===== src/rtl/fp_csr_pkg.sv =====
// ---------------------------------------------------------------------------
// fp_csr_pkg
// Shared definitions for the floating-point CSR access sequencer:
//   - CSR addresses of fflags / frm / fcsr
//   - Zicsr funct3 encodings
//   - CSR port operation encodings (write / set / clear)
//   - sequencer state enum
//   - helper that recognises the FP CSR addresses
// ---------------------------------------------------------------------------
package fp_csr_pkg;

  // FP CSR addresses
  localparam logic [11:0] CSR_FFLAGS = 12'h001;
  localparam logic [11:0] CSR_FRM    = 12'h002;
  localparam logic [11:0] CSR_FCSR   = 12'h003;

  // Zicsr funct3 encodings (000 and 100 are not CSR accesses)
  localparam logic [2:0] F3_CSRRW  = 3'b001;
  localparam logic [2:0] F3_CSRRS  = 3'b010;
  localparam logic [2:0] F3_CSRRC  = 3'b011;
  localparam logic [2:0] F3_CSRRWI = 3'b101;
  localparam logic [2:0] F3_CSRRSI = 3'b110;
  localparam logic [2:0] F3_CSRRCI = 3'b111;

  // Operation applied by the CSR port to the addressed register
  typedef enum logic [1:0] {
    CSR_OP_WRITE = 2'b00,
    CSR_OP_SET   = 2'b01,
    CSR_OP_CLEAR = 2'b10
  } csr_op_e;

  // Sequencer states
  typedef enum logic [1:0] {
    ST_IDLE   = 2'b00,
    ST_DRAIN  = 2'b01,
    ST_ACCESS = 2'b10,
    ST_RESP   = 2'b11
  } seq_state_e;

  // True for the three addresses this port serves
  function automatic logic is_fp_csr_addr(input logic [11:0] addr);
    return (addr == CSR_FFLAGS) || (addr == CSR_FRM) || (addr == CSR_FCSR);
  endfunction

endpackage


===== src/rtl/fp_csr_sequencer_if.sv =====
// ---------------------------------------------------------------------------
// fp_csr_sequencer_if
// Bundles every non-clock/reset signal of the FP CSR sequencer:
//   request channel   : req_valid/req_ready, funct3, addr, rs1 data, zimm,
//                       src_zero (rs1 index or zimm is zero)
//   FPU coupling      : fpu_busy in, fpu_issue_block out
//   CSR port          : csr_write, csr_addr, csr_wdata, csr_op out,
//                       csr_rdata in (combinational read of csr_addr)
//   response channel  : resp_valid/resp_ready, resp_rdata, resp_err
// Modport master is the sequencer (initiator of CSR accesses); modport
// slave is the surrounding pipeline / CSR register file side.
// ---------------------------------------------------------------------------
interface fp_csr_sequencer_if;

  // request from execute-stage CSR dispatch
  logic        req_valid;
  logic        req_ready;
  logic [2:0]  req_funct3;
  logic [11:0] req_addr;
  logic [31:0] req_rs1_data;
  logic [4:0]  req_zimm;
  logic        req_src_zero;

  // FPU coupling
  logic        fpu_busy;
  logic        fpu_issue_block;

  // CSR register file port
  logic        csr_write;
  logic [11:0] csr_addr;
  logic [31:0] csr_wdata;
  logic [1:0]  csr_op;
  logic [31:0] csr_rdata;

  // response to writeback
  logic        resp_valid;
  logic        resp_ready;
  logic [31:0] resp_rdata;
  logic        resp_err;

  modport master (
    input  req_valid, req_funct3, req_addr, req_rs1_data, req_zimm, req_src_zero,
    output req_ready,
    input  fpu_busy,
    output fpu_issue_block,
    output csr_write, csr_addr, csr_wdata, csr_op,
    input  csr_rdata,
    output resp_valid, resp_rdata, resp_err,
    input  resp_ready
  );

  modport slave (
    output req_valid, req_funct3, req_addr, req_rs1_data, req_zimm, req_src_zero,
    input  req_ready,
    output fpu_busy,
    input  fpu_issue_block,
    input  csr_write, csr_addr, csr_wdata, csr_op,
    output csr_rdata,
    input  resp_valid, resp_rdata, resp_err,
    output resp_ready
  );

endinterface


===== src/rtl/fp_csr_req_decode.sv =====
// ---------------------------------------------------------------------------
// fp_csr_req_decode
// Combinational decode of a Zicsr request targeting the FP CSRs.
// Ports:
//   i_funct3    in  3   Zicsr funct3
//   i_addr      in  12  CSR address
//   i_src_zero  in  1   rs1 index / zimm is zero (suppresses set/clear write)
//   i_rs1_data  in  32  rs1 value for register forms
//   i_zimm      in  5   immediate for immediate forms
//   o_op        out 2   CSR port operation
//   o_wdata     out 32  write/mask data
//   o_wen       out 1   the access really writes the CSR
//   o_illegal   out 1   funct3 or address not served by this port
// ---------------------------------------------------------------------------
module fp_csr_req_decode
  import fp_csr_pkg::*;
(
  input  logic [2:0]  i_funct3,
  input  logic [11:0] i_addr,
  input  logic        i_src_zero,
  input  logic [31:0] i_rs1_data,
  input  logic [4:0]  i_zimm,
  output csr_op_e     o_op,
  output logic [31:0] o_wdata,
  output logic        o_wen,
  output logic        o_illegal
);

  logic w_bad_funct3;
  logic w_imm_form;

  // funct3[2] distinguishes the immediate forms from the register forms
  assign w_imm_form = i_funct3[2];

  always_comb begin
    o_op         = CSR_OP_WRITE;
    w_bad_funct3 = 1'b0;
    case (i_funct3)
      F3_CSRRW, F3_CSRRWI: o_op = CSR_OP_WRITE;
      F3_CSRRS, F3_CSRRSI: o_op = CSR_OP_SET;
      F3_CSRRC, F3_CSRRCI: o_op = CSR_OP_CLEAR;
      default:             w_bad_funct3 = 1'b1;
    endcase
  end

  assign o_illegal = w_bad_funct3 || !is_fp_csr_addr(i_addr);

  // A set/clear with x0 / zimm=0 is a pure read and must not write,
  // otherwise the write could clobber concurrently accrued flags.
  assign o_wen = (o_op == CSR_OP_WRITE) || !i_src_zero;

  assign o_wdata = w_imm_form ? {27'b0, i_zimm} : i_rs1_data;

endmodule


===== src/rtl/fp_csr_sequencer.sv =====
// ---------------------------------------------------------------------------
// fp_csr_sequencer
// Initiator side of the FP CSR access port. Accepts one Zicsr request for
// fflags/frm/fcsr, waits for in-flight FPU operations to retire so the
// sticky flags are current (blocking new FPU issue meanwhile), performs a
// single read-modify-write cycle on the CSR port and returns the old value.
// Parameters:
//   DRAIN_MAX  maximum DRAIN cycles before the access is aborted with error
// Ports:
//   clk   in  clock, rising edge
//   rst   in  asynchronous active-high reset
//   bus   master modport of fp_csr_sequencer_if (request, FPU coupling,
//         CSR port and response channels)
// ---------------------------------------------------------------------------
module fp_csr_sequencer
  import fp_csr_pkg::*;
#(
  parameter int DRAIN_MAX = 64
) (
  input  logic               clk,
  input  logic               rst,
  fp_csr_sequencer_if.master bus
);

  localparam int CNT_W = $clog2(DRAIN_MAX + 1);
  localparam logic [CNT_W-1:0] CNT_LIMIT = CNT_W'(DRAIN_MAX);

  // decode of the incoming request
  csr_op_e     w_op;
  logic [31:0] w_wdata;
  logic        w_wen;
  logic        w_illegal;
  logic [CNT_W-1:0] w_cnt_inc;

  // captured request
  seq_state_e  r_state;
  logic [CNT_W-1:0] r_cnt;
  logic [11:0] r_addr;
  csr_op_e     r_op;
  logic [31:0] r_wdata;
  logic        r_wen;

  // registered outputs
  logic        r_req_ready;
  logic        r_block;
  logic        r_csr_write;
  logic [11:0] r_csr_addr;
  logic [31:0] r_csr_wdata;
  csr_op_e     r_csr_op;
  logic        r_resp_valid;
  logic [31:0] r_resp_rdata;
  logic        r_resp_err;

  fp_csr_req_decode u_decode (
    .i_funct3   (bus.req_funct3),
    .i_addr     (bus.req_addr),
    .i_src_zero (bus.req_src_zero),
    .i_rs1_data (bus.req_rs1_data),
    .i_zimm     (bus.req_zimm),
    .o_op       (w_op),
    .o_wdata    (w_wdata),
    .o_wen      (w_wen),
    .o_illegal  (w_illegal)
  );

  assign w_cnt_inc = r_cnt + CNT_W'(1);

  always_ff @(posedge clk or posedge rst) begin
    if (rst) begin
      r_state      <= ST_IDLE;
      r_cnt        <= '0;
      r_addr       <= '0;
      r_op         <= CSR_OP_WRITE;
      r_wdata      <= '0;
      r_wen        <= 1'b0;
      r_req_ready  <= 1'b1;
      r_block      <= 1'b0;
      r_csr_write  <= 1'b0;
      r_csr_addr   <= '0;
      r_csr_wdata  <= '0;
      r_csr_op     <= CSR_OP_WRITE;
      r_resp_valid <= 1'b0;
      r_resp_rdata <= '0;
      r_resp_err   <= 1'b0;
    end else begin
      case (r_state)
        ST_IDLE: begin
          if (bus.req_valid) begin
            r_addr      <= bus.req_addr;
            r_op        <= w_op;
            r_wdata     <= w_wdata;
            r_wen       <= w_wen;
            r_req_ready <= 1'b0;
            r_block     <= 1'b1;
            if (w_illegal) begin
              // nothing to drain: answer with an error right away
              r_state      <= ST_RESP;
              r_resp_valid <= 1'b1;
              r_resp_err   <= 1'b1;
              r_resp_rdata <= '0;
            end else begin
              r_state <= ST_DRAIN;
              r_cnt   <= '0;
            end
          end
        end

        ST_DRAIN: begin
          r_cnt <= w_cnt_inc;
          if (!bus.fpu_busy) begin
            // CSR port outputs only change here, so they hold their
            // values between accesses
            r_state     <= ST_ACCESS;
            r_csr_write <= r_wen;
            r_csr_addr  <= r_addr;
            r_csr_wdata <= r_wdata;
            r_csr_op    <= r_op;
          end else if (w_cnt_inc == CNT_LIMIT) begin
            // FPU never went quiet: abort without touching the CSR
            r_state      <= ST_RESP;
            r_resp_valid <= 1'b1;
            r_resp_err   <= 1'b1;
            r_resp_rdata <= '0;
          end
        end

        ST_ACCESS: begin
          // csr_rdata is the pre-write value during the access cycle
          r_csr_write  <= 1'b0;
          r_resp_rdata <= bus.csr_rdata;
          r_resp_err   <= 1'b0;
          r_resp_valid <= 1'b1;
          r_state      <= ST_RESP;
        end

        ST_RESP: begin
          if (bus.resp_ready) begin
            r_resp_valid <= 1'b0;
            r_req_ready  <= 1'b1;
            r_block      <= 1'b0;
            r_state      <= ST_IDLE;
          end
        end

        default: begin
          r_state      <= ST_IDLE;
          r_req_ready  <= 1'b1;
          r_block      <= 1'b0;
          r_csr_write  <= 1'b0;
          r_resp_valid <= 1'b0;
        end
      endcase
    end
  end

  assign bus.req_ready       = r_req_ready;
  assign bus.fpu_issue_block = r_block;
  assign bus.csr_write       = r_csr_write;
  assign bus.csr_addr        = r_csr_addr;
  assign bus.csr_wdata       = r_csr_wdata;
  assign bus.csr_op          = r_csr_op;
  assign bus.resp_valid      = r_resp_valid;
  assign bus.resp_rdata      = r_resp_rdata;
  assign bus.resp_err        = r_resp_err;

endmodule

===== src/flat_wrapper.sv =====
// flat-port wrapper written by rule: the top's interface ports become plain ports
module fp_csr_sequencer_flat import fp_csr_pkg::*;
#(
  parameter int DRAIN_MAX = 64
)
  (clk, rst, bus_req_valid, bus_req_funct3, bus_req_addr, bus_req_rs1_data, bus_req_zimm, bus_req_src_zero, bus_req_ready, bus_fpu_busy, bus_fpu_issue_block, bus_csr_write, bus_csr_addr, bus_csr_wdata, bus_csr_op, bus_csr_rdata, bus_resp_valid, bus_resp_rdata, bus_resp_err, bus_resp_ready);
  fp_csr_sequencer_if bus_i ();
  input  logic clk;
  input  logic rst;
  input wire logic [$bits(bus_i.req_valid)-1:0] bus_req_valid;
  input wire logic [$bits(bus_i.req_funct3)-1:0] bus_req_funct3;
  input wire logic [$bits(bus_i.req_addr)-1:0] bus_req_addr;
  input wire logic [$bits(bus_i.req_rs1_data)-1:0] bus_req_rs1_data;
  input wire logic [$bits(bus_i.req_zimm)-1:0] bus_req_zimm;
  input wire logic [$bits(bus_i.req_src_zero)-1:0] bus_req_src_zero;
  output wire logic [$bits(bus_i.req_ready)-1:0] bus_req_ready;
  input wire logic [$bits(bus_i.fpu_busy)-1:0] bus_fpu_busy;
  output wire logic [$bits(bus_i.fpu_issue_block)-1:0] bus_fpu_issue_block;
  output wire logic [$bits(bus_i.csr_write)-1:0] bus_csr_write;
  output wire logic [$bits(bus_i.csr_addr)-1:0] bus_csr_addr;
  output wire logic [$bits(bus_i.csr_wdata)-1:0] bus_csr_wdata;
  output wire logic [$bits(bus_i.csr_op)-1:0] bus_csr_op;
  input wire logic [$bits(bus_i.csr_rdata)-1:0] bus_csr_rdata;
  output wire logic [$bits(bus_i.resp_valid)-1:0] bus_resp_valid;
  output wire logic [$bits(bus_i.resp_rdata)-1:0] bus_resp_rdata;
  output wire logic [$bits(bus_i.resp_err)-1:0] bus_resp_err;
  input wire logic [$bits(bus_i.resp_ready)-1:0] bus_resp_ready;
  assign bus_i.req_valid = bus_req_valid;
  assign bus_i.req_funct3 = bus_req_funct3;
  assign bus_i.req_addr = bus_req_addr;
  assign bus_i.req_rs1_data = bus_req_rs1_data;
  assign bus_i.req_zimm = bus_req_zimm;
  assign bus_i.req_src_zero = bus_req_src_zero;
  assign bus_req_ready = bus_i.req_ready;
  assign bus_i.fpu_busy = bus_fpu_busy;
  assign bus_fpu_issue_block = bus_i.fpu_issue_block;
  assign bus_csr_write = bus_i.csr_write;
  assign bus_csr_addr = bus_i.csr_addr;
  assign bus_csr_wdata = bus_i.csr_wdata;
  assign bus_csr_op = bus_i.csr_op;
  assign bus_i.csr_rdata = bus_csr_rdata;
  assign bus_resp_valid = bus_i.resp_valid;
  assign bus_resp_rdata = bus_i.resp_rdata;
  assign bus_resp_err = bus_i.resp_err;
  assign bus_i.resp_ready = bus_resp_ready;
  fp_csr_sequencer #(.DRAIN_MAX(DRAIN_MAX)) u_core (.clk(clk), .rst(rst), .bus(bus_i));
endmodule

===== config.mk =====
export PLATFORM = ihp-sg13g2
export DESIGN_NAME = fp_csr_sequencer_flat
export DESIGN_NICKNAME = d
export VERILOG_FILES = /design/src/rtl/fp_csr_pkg.sv /design/src/rtl/fp_csr_sequencer_if.sv /design/src/rtl/fp_csr_req_decode.sv /design/src/rtl/fp_csr_sequencer.sv /design/src/flat_wrapper.sv
export SDC_FILE = /design/constraint.sdc
export NUM_CORES = 1
export LEC_CHECK = 0
export BUFFER_PORTS_ARGS = -buffer_cell sg13g2_buf_2
export CELL_PAD_IN_SITES_DETAIL_PLACEMENT = 0
export CELL_PAD_IN_SITES_GLOBAL_PLACEMENT = 1
export CORE_ASPECT_RATIO = 0.8
export CORE_UTILIZATION = 40
export DETAILED_ROUTE_END_ITERATION = 10
export PLACE_DENSITY_LB_ADDON = 0.1
export SLEW_MARGIN = 20
export SYNTH_ARGS = -nofsm -noshare
export SYNTH_HDL_FRONTEND = slang
export SYNTH_SLANG_ARGS = --single-unit

===== constraint.sdc =====
create_clock -name clk -period 5.01 [get_ports clk]
set_input_delay 1.002 -clock clk [delete_from_list [all_inputs] [get_ports clk]]
set_output_delay 1.002 -clock clk [all_outputs]
set_load 0.05 [all_outputs]

==> results of run 1 <==
[cells in the final DEF (no fill, tap or decap), types with 3 or more instances in the layout]
cell type	netlist	layout
sg13g2_buf_16	3	16
sg13g2_dfrbpq_1	139	139
sg13g2_nor2_1	8	8
sg13g2_a21oi_1	12	12
sg13g2_nand3_1	36	36
sg13g2_o21ai_1	81	81
sg13g2_buf_2	10	172
sg13g2_buf_8	12	33
sg13g2_buf_1	6	64
sg13g2_inv_1	6	17
sg13g2_and2_1	3	3
sg13g2_nand2b_1	30	30
sg13g2_a22oi_1	3	3
sg13g2_or2_1	6	6
sg13g2_nor4_1	4	4
sg13g2_nand2_1	86	86
sg13g2_nor3_1	4	4
sg13g2_mux2_1	58	58
sg13g2_nor2b_1	6	6
[synth_stat cells, types with 2 or more instances]
cell and number:
sg13g2_mux2_1 58, sg13g2_dlygate4sd2_1 2, sg13g2_nor2b_1 6, sg13g2_buf_2 10
sg13g2_buf_8 12, sg13g2_a21oi_1 12, sg13g2_or4_1 2, sg13g2_buf_1 6
sg13g2_o21ai_1 81, sg13g2_nor4_1 4, sg13g2_dfrbpq_1 139, sg13g2_nand2b_1 30
sg13g2_or2_1 6, sg13g2_nor2_1 8, sg13g2_a22oi_1 3, sg13g2_nor3_1 4
sg13g2_buf_16 3, sg13g2_nor2_2 2, sg13g2_a221oi_1 2, sg13g2_buf_4 4
sg13g2_nand2_1 86, sg13g2_nand3_1 36, sg13g2_and2_1 3, sg13g2_inv_1 6
[state kept, by name, summed over array words and instances, names as in the netlist, 2 cells and up]
name	count
u_core.bus.csr_addr	12
u_core.bus.csr_op	2
u_core.bus.csr_wdata	32
u_core.bus.resp_rdata	32
u_core.r_addr	12
u_core.r_cnt	7
u_core.r_op	2
u_core.r_state	2
u_core.r_wdata	32
[through the flow]
step                cells  power, mW
floorplan             535       3.27
global placement      733       3.60
detailed placement    733       3.62
CTS                   793       4.98
global route          793       5.15
finish                793       4.94
[critical path, delay by kind of cell]
kind / cells / cell delay, ps
buffers and inverters: 7 / 1380
[layout make-up]
| type | count | area (sq um) | area share |
|---|---|---|---|
| flip-flops and latches | 139 | 6810 | 0.485 |
| repair buffers | 236 | 2020 | 0.144 |
| multi-input cells | 351 | 3610 | 0.257 |
| clock buffers | 49 | 1500 | 0.107 |
| clock inverters | 11 | 59.9 | 0.00426 |
| inverters | 7 | 39.9 | 0.00284 |
[cell families (layout without fill, tap and decap cells)]
kind of cell    Yosys count  in the layout
compound gates          100            100
buf+inv                  45            303
flops                   139            139
mux                      58             58
simple gates            193            193
[path summary, 6_finish.rpt]
| kind | start | end | depth (start not counted) |
|---|---|---|---|
| hold / removal | u_core.r_wdata[11] | u_core.r_wdata[11] | 2 |
| min in group asynchronous | rst | u_core.r_wdata[10] | 2 |
| setup reg to reg | u_core.r_state[1] | u_core.bus.csr_wdata[31] | 6 |
| max in group clk | bus_fpu_busy | u_core.bus.csr_wdata[31] | 6 |
| hold reg to reg | u_core.r_wdata[11] | u_core.r_wdata[11] | 2 |
| setup / recovery | rst | u_core.bus.csr_wdata[26] | 7 |
[per-layer routing]
layer   track usage  vias to the layer above  wire, um
Metal4            0                        0        71
Metal2        0.179                     2092     12300
Metal5            0                        -         0
Metal1            -                     2461         -
Metal3        0.126                       16     10700
[power groups by stage]
stage	registers [mW]	clock network (mW)	logic, mW
after floorplan	2.74	0	0.531
after global placement	2.36	0	1.24
after detailed placement	2.36	0	1.26
after CTS	2.36	1.36	1.26
after global routing	2.39	1.42	1.34
final	2.35	1.35	1.24
==> impl_results.rst, run 1 <==
.. list-table::
   :header-rows: 1

   * - Metric
     - Value
   * - XOR/XNOR Fraction of Synth Area
     - 0
   * - Worst setup skew after layout
     - 6.10 ps
   * - Latest clock arrival within the worst-skew pair
     - 370 ps
   * - Number of instances resized during post-cts repair
     - 0
   * - Mean post-synth cell area
     - 20.8 sq um
   * - Post-Route Hold Slack
     - 282 ps
   * - Tap Count
     - 0
   * - CTS max path bufs
     - 3
   * - Maximum fanout count along the critical path
     - 8
   * - Setup Buffers After CTS
     - 0
   * - Critical Setup Path Class
     - in -> async
   * - Primary flip-flop cell chosen by synthesis mapping
     - sg13g2_dfrbpq_1
   * - Maximum number of pins on one net before global-route repair
     - 17
   * - Number of buffers inserted for hold repair after clock tree synthesis
     - 0
   * - Area fraction in compound gates after synthesis
     - 0.0839
   * - Utilization after layout
     - 0.513
   * - Net count of the finished layout
     - 874
   * - Initial antenna violation count
     - 0
   * - CP cell instances
     - buf_2 > inv_1 > buf_1 > buf_1 > buf_1 > buf_1 > buf_1
   * - Core area
     - 0.0274 sq mm
   * - Class of the worst hold path
     - reg -> reg
   * - Number of buffer cells added on primary ports
     - 172
   * - Final wirelength
     - 23.1 mm
   * - CTS root buf
     - sg13g2_buf_8
   * - Largest family of logic cells by synthesized area
     - simple AND/OR/NAND/NOR gates
   * - Placer congestion estimate
     - 0.541
   * - Worst IR drop on VDD
     - 2.92 mV
   * - Switch Pwr
     - 1.39 mW
   * - Number of rows created at floorplan
     - 39
   * - Top-level port count
     - 173
   * - Max cap viols
     - 0
   * - Total count of max-transition violations in the final report
     - 0
   * - Crit path launch type
     - input pin
   * - Number of nets in the synthesized netlist
     - 625
   * - Run status
     - finished, violations left
   * - Highest achievable clock rate
     - 457 MHz
   * - Relative contribution of sequential cells to total power
     - 0.476
   * - Number of DRC violations after detailed routing
     - 0
   * - Cell internal power dissipation
     - 3.55 mW
   * - Worst slack, placed
     - 2440 ps
   * - Final cell area excluding filler cells
     - 0.0141 sq mm
   * - Number of synthesized register bits
     - 139
   * - Static leakage
     - 929 nW
   * - Area fraction in and, or, nand and nor cells after synthesis
     - 0.147
   * - Cell with the most instances on the worst path
     - sg13g2_buf_1
   * - Global route total overflow
     - 0
   * - Via Count
     - 4569
   * - Clock transition at the register clock pins on the worst setup and hold paths after CTS
     - 20 ps
   * - Setup slack of the most critical reg-to-reg path
     - 3160 ps
   * - Vias per Instance
     - 5.76
   * - Layout area overhead
     - 26.4%
   * - Number of different library cells in the post-synthesis netlist
     - 34
   * - Endpoint arrival time on the critical path
     - 2370 ps
   * - Crit path required time
     - 5190 ps
   * - Die span in y
     - 184 um
   * - Failing checks
     - fanout limit
   * - Hold violation total from the final report
     - 0
   * - Slew of the pin with the lowest slew margin
     - 339 ps
   * - Crit-path slowest cell
     - sg13g2_buf_1
   * - Syn Inst Count
     - 535
   * - Proportion of power drawn by the clock network
     - 0.273
   * - Effective utilization at floorplan
     - 0.406
   * - Setup TNS Final
     - 0 ps
   * - Number of antenna diodes
     - 0
   * - Die area
     - 0.0408 sq mm
   * - Most area-consuming cells after synthesis
     - sg13g2_dfrbpq_1 61%, sg13g2_mux2_1 9.5%, sg13g2_o21ai_1 6.6%
   * - Crit share post-route
     - 0.437
   * - Total number of H-tree levels
     - 5
   * - Average wire length per cell after detail routing
     - 29.1 um
   * - Fraction of final layout cells sized beyond drive strength 1
     - 0.286
   * - Overall die width
     - 221 um
   * - Global-route usage over all layers
     - 0.0752
   * - Fraction of power spent switching nets
     - 0.281
   * - Part of the Yosys area used for sequential elements
     - 0.612
   * - Slack of the critical path
     - 2820 ps
   * - TritonCTS Sinks
     - 139
   * - Placed Area
     - 0.0125 sq mm
   * - Via count of the first global-routing pass
     - 5046
   * - Synthesized cell area
     - 0.0111 sq mm
   * - Number of max-fanout violations in the final report
     - 1
   * - Detailed placement HPWL
     - 18.0 mm
   * - Sort of element at the end of the critical path
     - asynchronous set/reset pin
   * - TritonCTS clock tree
     - built
   * - Final critical path time including I/O delays and setup
     - 2190 ps
   * - Stage delay of the slowest cell on the critical path
     - 260 ps
   * - Relative slew slack
     - 0.865
   * - Setup violation total in the final timing report
     - 0
   * - First DRT Iteration DRCs
     - 195
   * - Drt pass-1 iters
     - 4
   * - Wire length of the first global-routing pass
     - 35.2 mm
   * - Filler cell count
     - 1573
   * - Unrepaired setup endpoints after global routing
     - no
   * - Number of CTS-inserted buffers
     - 49
   * - Leading area contributor after synthesis
     - sg13g2_dfrbpq_1
   * - Fraction of power consumed by combinational cells
     - 0.252
   * - Detail Route Antenna Nets
     - 0
   * - Yosys synthesis warning count
     - 1
   * - Mux share of post-synthesis cell area
     - 0.0946
   * - Power Dens Cells
     - 351 mW/mm^2
   * - Proportion of netlist area held by the largest area contributor
     - 0.612
No activity file was read; power rests on OpenSTA's default activity.
==> run 2: changes to the inputs <==
--- a/config.mk
+++ b/config.mk
@@ -9,7 +9,7 @@
 export CELL_PAD_IN_SITES_DETAIL_PLACEMENT = 0
 export CELL_PAD_IN_SITES_GLOBAL_PLACEMENT = 1
 export CORE_ASPECT_RATIO = 0.8
-export CORE_UTILIZATION = 40
+export CORE_UTILIZATION = 39
 export DETAILED_ROUTE_END_ITERATION = 10
 export PLACE_DENSITY_LB_ADDON = 0.1
 export SLEW_MARGIN = 20
==> constraint.sdc (replaced) <==
create_clock -name clk -period 1.8 [get_ports clk]
set_input_delay 0.36 -clock clk [delete_from_list [all_inputs] [get_ports clk]]
set_output_delay 0.36 -clock clk [all_outputs]
set_load 0.05 [all_outputs]
==> impl_results.rst, run 2 (synthesized netlist as in run 1, its figures left out) <==
.. list-table::
   :header-rows: 1

   * - Metric
     - Value
   * - Routed length on Metal2
     - 12.2 mm
   * - Effective utilization at floorplan
     - 0.401
   * - Vias per Instance
     - 5.70
   * - Crit share post-route
     - 0.754
   * - Non-filler cells, final
     - 810
   * - Number of buffer cells added on primary ports
     - 172
   * - Latest clock arrival within the worst-skew pair
     - 370 ps
   * - Placed Area
     - 0.0127 sq mm
   * - Maximum number of pins on one net before global-route repair
     - 17
   * - Origin of the worst setup path
     - u_core.r_state[0]
   * - First DRT Iteration DRCs
     - 174
   * - Worst IR drop on VDD
     - 7.80 mV
   * - Clock transition at the register clock pins on the worst setup and hold paths after CTS
     - 20 ps
   * - TritonCTS clock tree
     - built
   * - Core area
     - 0.0277 sq mm
   * - FF-to-FF End
     - u_core.bus.csr_wdata[4]
   * - Detail Route Antenna Nets
     - 0
   * - Filler cell count
     - 1571
   * - Hold violation total from the final report
     - 0
   * - Placer congestion estimate
     - 0.566
   * - CTS max path bufs
     - 3
   * - Average wire length per cell after detail routing
     - 28.2 um
   * - Fraction of final layout cells sized beyond drive strength 1
     - 0.296
   * - Net count of the finished layout
     - 891
   * - Slew of the pin with the lowest slew margin
     - 356 ps
   * - Endpoint arrival time on the critical path
     - 1600 ps
   * - Class of the worst hold path
     - in -> reg
   * - Wire length of the first global-routing pass
     - 35.1 mm
   * - Setup Buffers After CTS
     - 0
   * - Tap Count
     - 0
   * - Die area
     - 0.0416 sq mm
   * - Number of DRC violations after detailed routing
     - 0
   * - Global route total overflow
     - 0
   * - Setup slack of the most critical reg-to-reg path
     - 440 ps
   * - Setup TNS Final
     - 0 ps
   * - Via count of the first global-routing pass
     - 5146
   * - TritonCTS Sinks
     - 139
   * - Dpl cells
     - 750
   * - Overall die width
     - 224 um
   * - Number of instances resized during post-cts repair
     - 0
   * - Highest achievable clock rate
     - 737 MHz
   * - Static leakage
     - 945 nW
   * - Failing checks
     - fanout limit
   * - Maximum fanout count along the critical path
     - 8
   * - Number of buffers inserted for hold repair after clock tree synthesis
     - 0
   * - Run status
     - finished, violations left
   * - Number of max-fanout violations in the final report
     - 1
   * - Final critical path time including I/O delays and setup
     - 1360 ps
   * - Total count of max-transition violations in the final report
     - 0
   * - Most common cell after layout, fill and taps aside
     - sg13g2_buf_2
   * - Routed wl Metal4
     - 186 um
   * - Metal3 layer wire length in the routed design
     - 10.4 mm
   * - Layout area overhead
     - 28.1%
   * - Number of antenna diodes
     - 0
   * - Worst setup skew after layout
     - 5.84 ps
   * - Detailed placement HPWL
     - 18.0 mm
   * - Post-layout total power
     - 13.8 mW
   * - Relative slew slack
     - 0.858
   * - Critical Setup Path Class
     - reg -> reg
   * - Top routing layer used
     - Metal4
   * - Final cell area excluding filler cells
     - 0.0142 sq mm
   * - R2R depth
     - 5
   * - Worst flop-to-flop path startpoint
     - u_core.r_state[0]
   * - CTS root buf
     - sg13g2_buf_8
   * - Setup violation total in the final timing report
     - 0
   * - Drt pass-1 iters
     - 4
   * - Leading cell types in the layout, fill and taps excluded
     - 180 x sg13g2_buf_2, 139 x sg13g2_dfrbpq_1, 86 x sg13g2_nand2_1
   * - Die span in y
     - 186 um
   * - Top-level port count
     - 173
   * - Post-Route Hold Slack
     - 156 ps
   * - Unrepaired setup endpoints after global routing
     - no
   * - Sort of element at the end of the critical path
     - flop
   * - Initial antenna violation count
     - 0
   * - Total number of H-tree levels
     - 5
   * - Power Dens Cells
     - 968 mW/mm^2
   * - Number of rows created at floorplan
     - 39
   * - End of the critical path
     - u_core.bus.csr_wdata[4]
   * - Final wirelength
     - 22.8 mm
   * - Global-route usage over all layers
     - 0.0742
   * - Max cap viols
     - 0
   * - Crit path launch type
     - flop
   * - Crit path required time
     - 2040 ps
   * - Via Count
     - 4613
   * - Number of CTS-inserted buffers
     - 49
==> run 2: power by group <==
group | internal (mW) | switching, mW
Sequential | 6.02 | 0.518
Clock | 2.65 | 1.10
Combinational | 1.25 | 2.25
Total | 9.92 | 3.86
==> run 2: layer usage <==
metal	track usage	vias up
Metal1	-	2500
Metal2	0.180	2069
Metal4	0	0
Metal5	0	-
Metal3	0.124	44
==> run 2: cell type report <==
type                       count  area [sq um]  area share
inverter                       7          41.7     0.00293
clock inverter                11          59.9     0.00420
sequential                   139          6810       0.478
clock buffer                  49          1500       0.106
multi-input combinational    351          3610       0.254
timing repair buffer         253          2210       0.155
==> run 2: through the flow <==
step	util	worst slack, ps
CTS	0.513	395
floorplan	-	19.7
detailed placement	0.457	255
global placement	0.457	313
global route	0.513	273
finish	0.513	443
==> run 2: critical path: stages, from the launching register on <==
cell and delay, ps:
sg13g2_dfrbpq_1 270, sg13g2_nand2b_1 160, sg13g2_nor2_1 260, sg13g2_buf_8 160, sg13g2_buf_1 180, sg13g2_mux2_1 200
==> run 2: worst min path at each step <==
stage          slack [ps]          startpoint  depth (start not counted)                        end
2_1_floorplan         260      u_core.r_op[1]                          2             u_core.r_op[1]
3_3_place_gp          270  u_core.r_wdata[30]                          2         u_core.r_wdata[30]
3_5_place_dp          280  u_core.r_wdata[21]                          2         u_core.r_wdata[21]
4_1_cts               140    bus_csr_rdata[6]                          3   u_core.bus.resp_rdata[6]
5_1_grt               120    bus_csr_rdata[6]                          3   u_core.bus.resp_rdata[6]
6_report              160   bus_csr_rdata[30]                          3  u_core.bus.resp_rdata[30]
==> run 3: changes to the inputs <==
--- a/config.mk
+++ b/config.mk
@@ -9,7 +9,7 @@
 export CELL_PAD_IN_SITES_DETAIL_PLACEMENT = 0
 export CELL_PAD_IN_SITES_GLOBAL_PLACEMENT = 1
 export CORE_ASPECT_RATIO = 0.8
-export CORE_UTILIZATION = 39
+export CORE_UTILIZATION = 40
 export DETAILED_ROUTE_END_ITERATION = 10
 export PLACE_DENSITY_LB_ADDON = 0.1
 export SLEW_MARGIN = 20
==> constraint.sdc (replaced) <==
create_clock -name clk -period 1.4 [get_ports clk]
set_input_delay 0.28 -clock clk [delete_from_list [all_inputs] [get_ports clk]]
set_output_delay 0.28 -clock clk [all_outputs]
set_load 0.05 [all_outputs]
==> impl_results.rst, run 3 (synthesized netlist as in run 1, its figures left out) <==
.. list-table::
   :header-rows: 1

   * - Metric
     - Value
   * - Global route total overflow
     - 0
   * - Crit path launch type
     - flop
   * - Final critical path time including I/O delays and setup
     - 1250 ps
   * - Drt pass-1 iters
     - 4
   * - Number of max-fanout violations in the final report
     - 1
   * - Routed wl Metal4
     - 162 um
   * - Tap Count
     - 0
   * - Most used routing layer in global routing
     - Metal2
   * - Class of the worst hold path
     - in -> reg
   * - Maximum fanout count along the critical path
     - 7
   * - Origin of the worst setup path
     - u_core.r_state[0]
   * - Slew of the pin with the lowest slew margin
     - 235 ps
   * - Number of buffer cells added on primary ports
     - 172
   * - Number of antenna diodes
     - 0
   * - Initial antenna violation count
     - 0
   * - Routed length on Metal2
     - 12.4 mm
   * - Most common cell after layout, fill and taps aside
     - sg13g2_buf_2
   * - CP cell instances
     - nand2b_1 > nor2_2 > buf_2 > buf_1 > mux2_1
   * - Buf+Inv Stages, Crit Path
     - 2
   * - Endpoint arrival time on the critical path
     - 1490 ps
   * - Crit-path slowest cell
     - sg13g2_dfrbpq_1
   * - Effective utilization at floorplan
     - 0.406
   * - Run status
     - finished, violations left
   * - TritonCTS clock tree
     - built
   * - TritonCTS Sinks
     - 139
   * - Layout area overhead
     - 28.6%
   * - GR Layer Usage Metal2
     - 0.177
   * - Kind of cell adding the most delay to the critical path
     - buffers and inverters
   * - Final wirelength
     - 22.8 mm
   * - Global-route usage over all layers
     - 0.0746
   * - Metal3 layer wire length in the routed design
     - 10.3 mm
   * - Global-route track usage on Metal3
     - 0.126
   * - Number of DRC violations after detailed routing
     - 0
   * - Via count of the first global-routing pass
     - 5048
   * - Leading cell types in the layout, fill and taps excluded
     - 188 x sg13g2_buf_2, 139 x sg13g2_dfrbpq_1, 86 x sg13g2_nand2_1
   * - Net count of the finished layout
     - 893
   * - Sort of element at the end of the critical path
     - flop
   * - Total number of H-tree levels
     - 5
   * - Via Count
     - 4598
   * - Setup violation total in the final timing report
     - 0
   * - Max cap viols
     - 0
   * - GRT Metal4 Usage
     - 0
   * - Number of rows created at floorplan
     - 39
   * - Post-Route Hold Slack
     - 77.6 ps
   * - First DRT Iteration DRCs
     - 163
   * - Hold violation total from the final report
     - 0
   * - CTS max path bufs
     - 3
   * - Fraction of final layout cells sized beyond drive strength 1
     - 0.309
   * - CTS root buf
     - sg13g2_buf_8
   * - Total count of max-transition violations in the final report
     - 0
   * - Setup TNS Final
     - 0 ps
   * - Relative slew slack
     - 0.906
   * - Slack of the critical path
     - 152 ps
   * - Failing checks
     - fanout limit
   * - Die area
     - 0.0408 sq mm
   * - Die span in y
     - 184 um
   * - Worst slack, placed
     - 41.9 ps
   * - Critical Setup Path Class
     - reg -> reg
   * - Worst flop-to-flop path startpoint
     - u_core.r_state[0]
   * - Placer congestion estimate
     - 0.546
   * - Worst setup skew after layout
     - 6.82 ps
   * - Wire length of the first global-routing pass
     - 34.8 mm
   * - Post-layout total power
     - 17.7 mW
   * - R2R depth
     - 5
   * - Stage delay of the slowest cell on the critical path
     - 260 ps
   * - Overall die width
     - 221 um
   * - Maximum number of pins on one net before global-route repair
     - 17
   * - Setup slack of the most critical reg-to-reg path
     - 150 ps
   * - Average wire length per cell after detail routing
     - 28.1 um
   * - Vias per Instance
     - 5.66
   * - Core area
     - 0.0274 sq mm
   * - Clock transition at the register clock pins on the worst setup and hold paths after CTS
     - 20 ps
   * - Detail Route Antenna Nets
     - 0
   * - Detailed placement HPWL
     - 18.1 mm
   * - Highest achievable clock rate
     - 801 MHz
   * - Power Dens Cells
     - 1240 mW/mm^2
   * - Latest clock arrival within the worst-skew pair
     - 360 ps
   * - Number of CTS-inserted buffers
     - 49
   * - Static leakage
     - 924 nW
   * - Top-level port count
     - 173
   * - Worst IR drop on VDD
     - 16.2 mV
   * - Crit share post-route
     - 0.892
   * - Crit path required time
     - 1640 ps
   * - End of the critical path
     - u_core.bus.csr_addr[8]
   * - Total number of cells along the worst setup path
     - 5
   * - FF-to-FF End
     - u_core.bus.csr_addr[8]
   * - Unrepaired setup endpoints after global routing
     - no
==> run 3: changes by cell type in the layout (fill, tap and decap cells not counted), sizes merged <==
cell,delta
buf,+2
==> run 3: through the flow <==
step	util	area [sq um]	std cells
after floorplan	-	11100	535
after global placement	0.465	12700	752
after detailed placement	0.465	12700	752
after CTS	0.522	14300	812
after global routing	0.522	14300	812
final	0.522	14300	812
==> run 3: worst min-delay path by stage <==
stage,endpoint,depth (start not counted),slack (ps),from
floorplan,u_core.r_op[1],2,260,u_core.r_op[1]
global placement,u_core.r_wdata[17],2,270,u_core.r_wdata[17]
detailed placement,u_core.r_wdata[13],2,280,u_core.r_wdata[13]
CTS,u_core.bus.resp_rdata[23],3,60,bus_csr_rdata[23]
global route,u_core.r_wdata[30],3,50,bus_req_rs1_data[30]
finish,u_core.bus.resp_rdata[17],3,80,bus_csr_rdata[17]
==> run 3: power by group <==
part	total (mW)	internal (mW)	switching (mW)
Sequential	8.40	7.74	0.657
Clock	4.79	3.40	1.39
Combinational	4.55	1.64	2.90
==> run 3: worst register-to-register path, stage delays in order (launching register included) <==
cell             delay [ps]
sg13g2_dfrbpq_1         260
sg13g2_nand2b_1         180
sg13g2_nor2_2           110
sg13g2_buf_2            160
sg13g2_buf_1            210
sg13g2_mux2_1           200
==> run 3: timing repair <==
action | 4_1_cts | 5_1_grt
hold buffers | 0 | 0
endpoints found under the setup margin | 0 | 18
resized for setup | 0 | 1
setup buffers | 0 | 0
==> run 3: area by class of cell <==
class | instances | area [sq um]
timing repair buffer | 255 | 2260
sequential | 139 | 6810
inverter | 7 | 45.4
fill | 1536 | 13100
clock inverter | 11 | 59.9
clock buffer | 49 | 1500
multi-input combinational | 351 | 3620
==> run 3: per-layer routing <==
metal   vias up  part of all wire
Metal4        0            0.0071
Metal1     2505                 -
Metal5        -                 0
Metal3       37              0.45
Metal2     2056              0.54
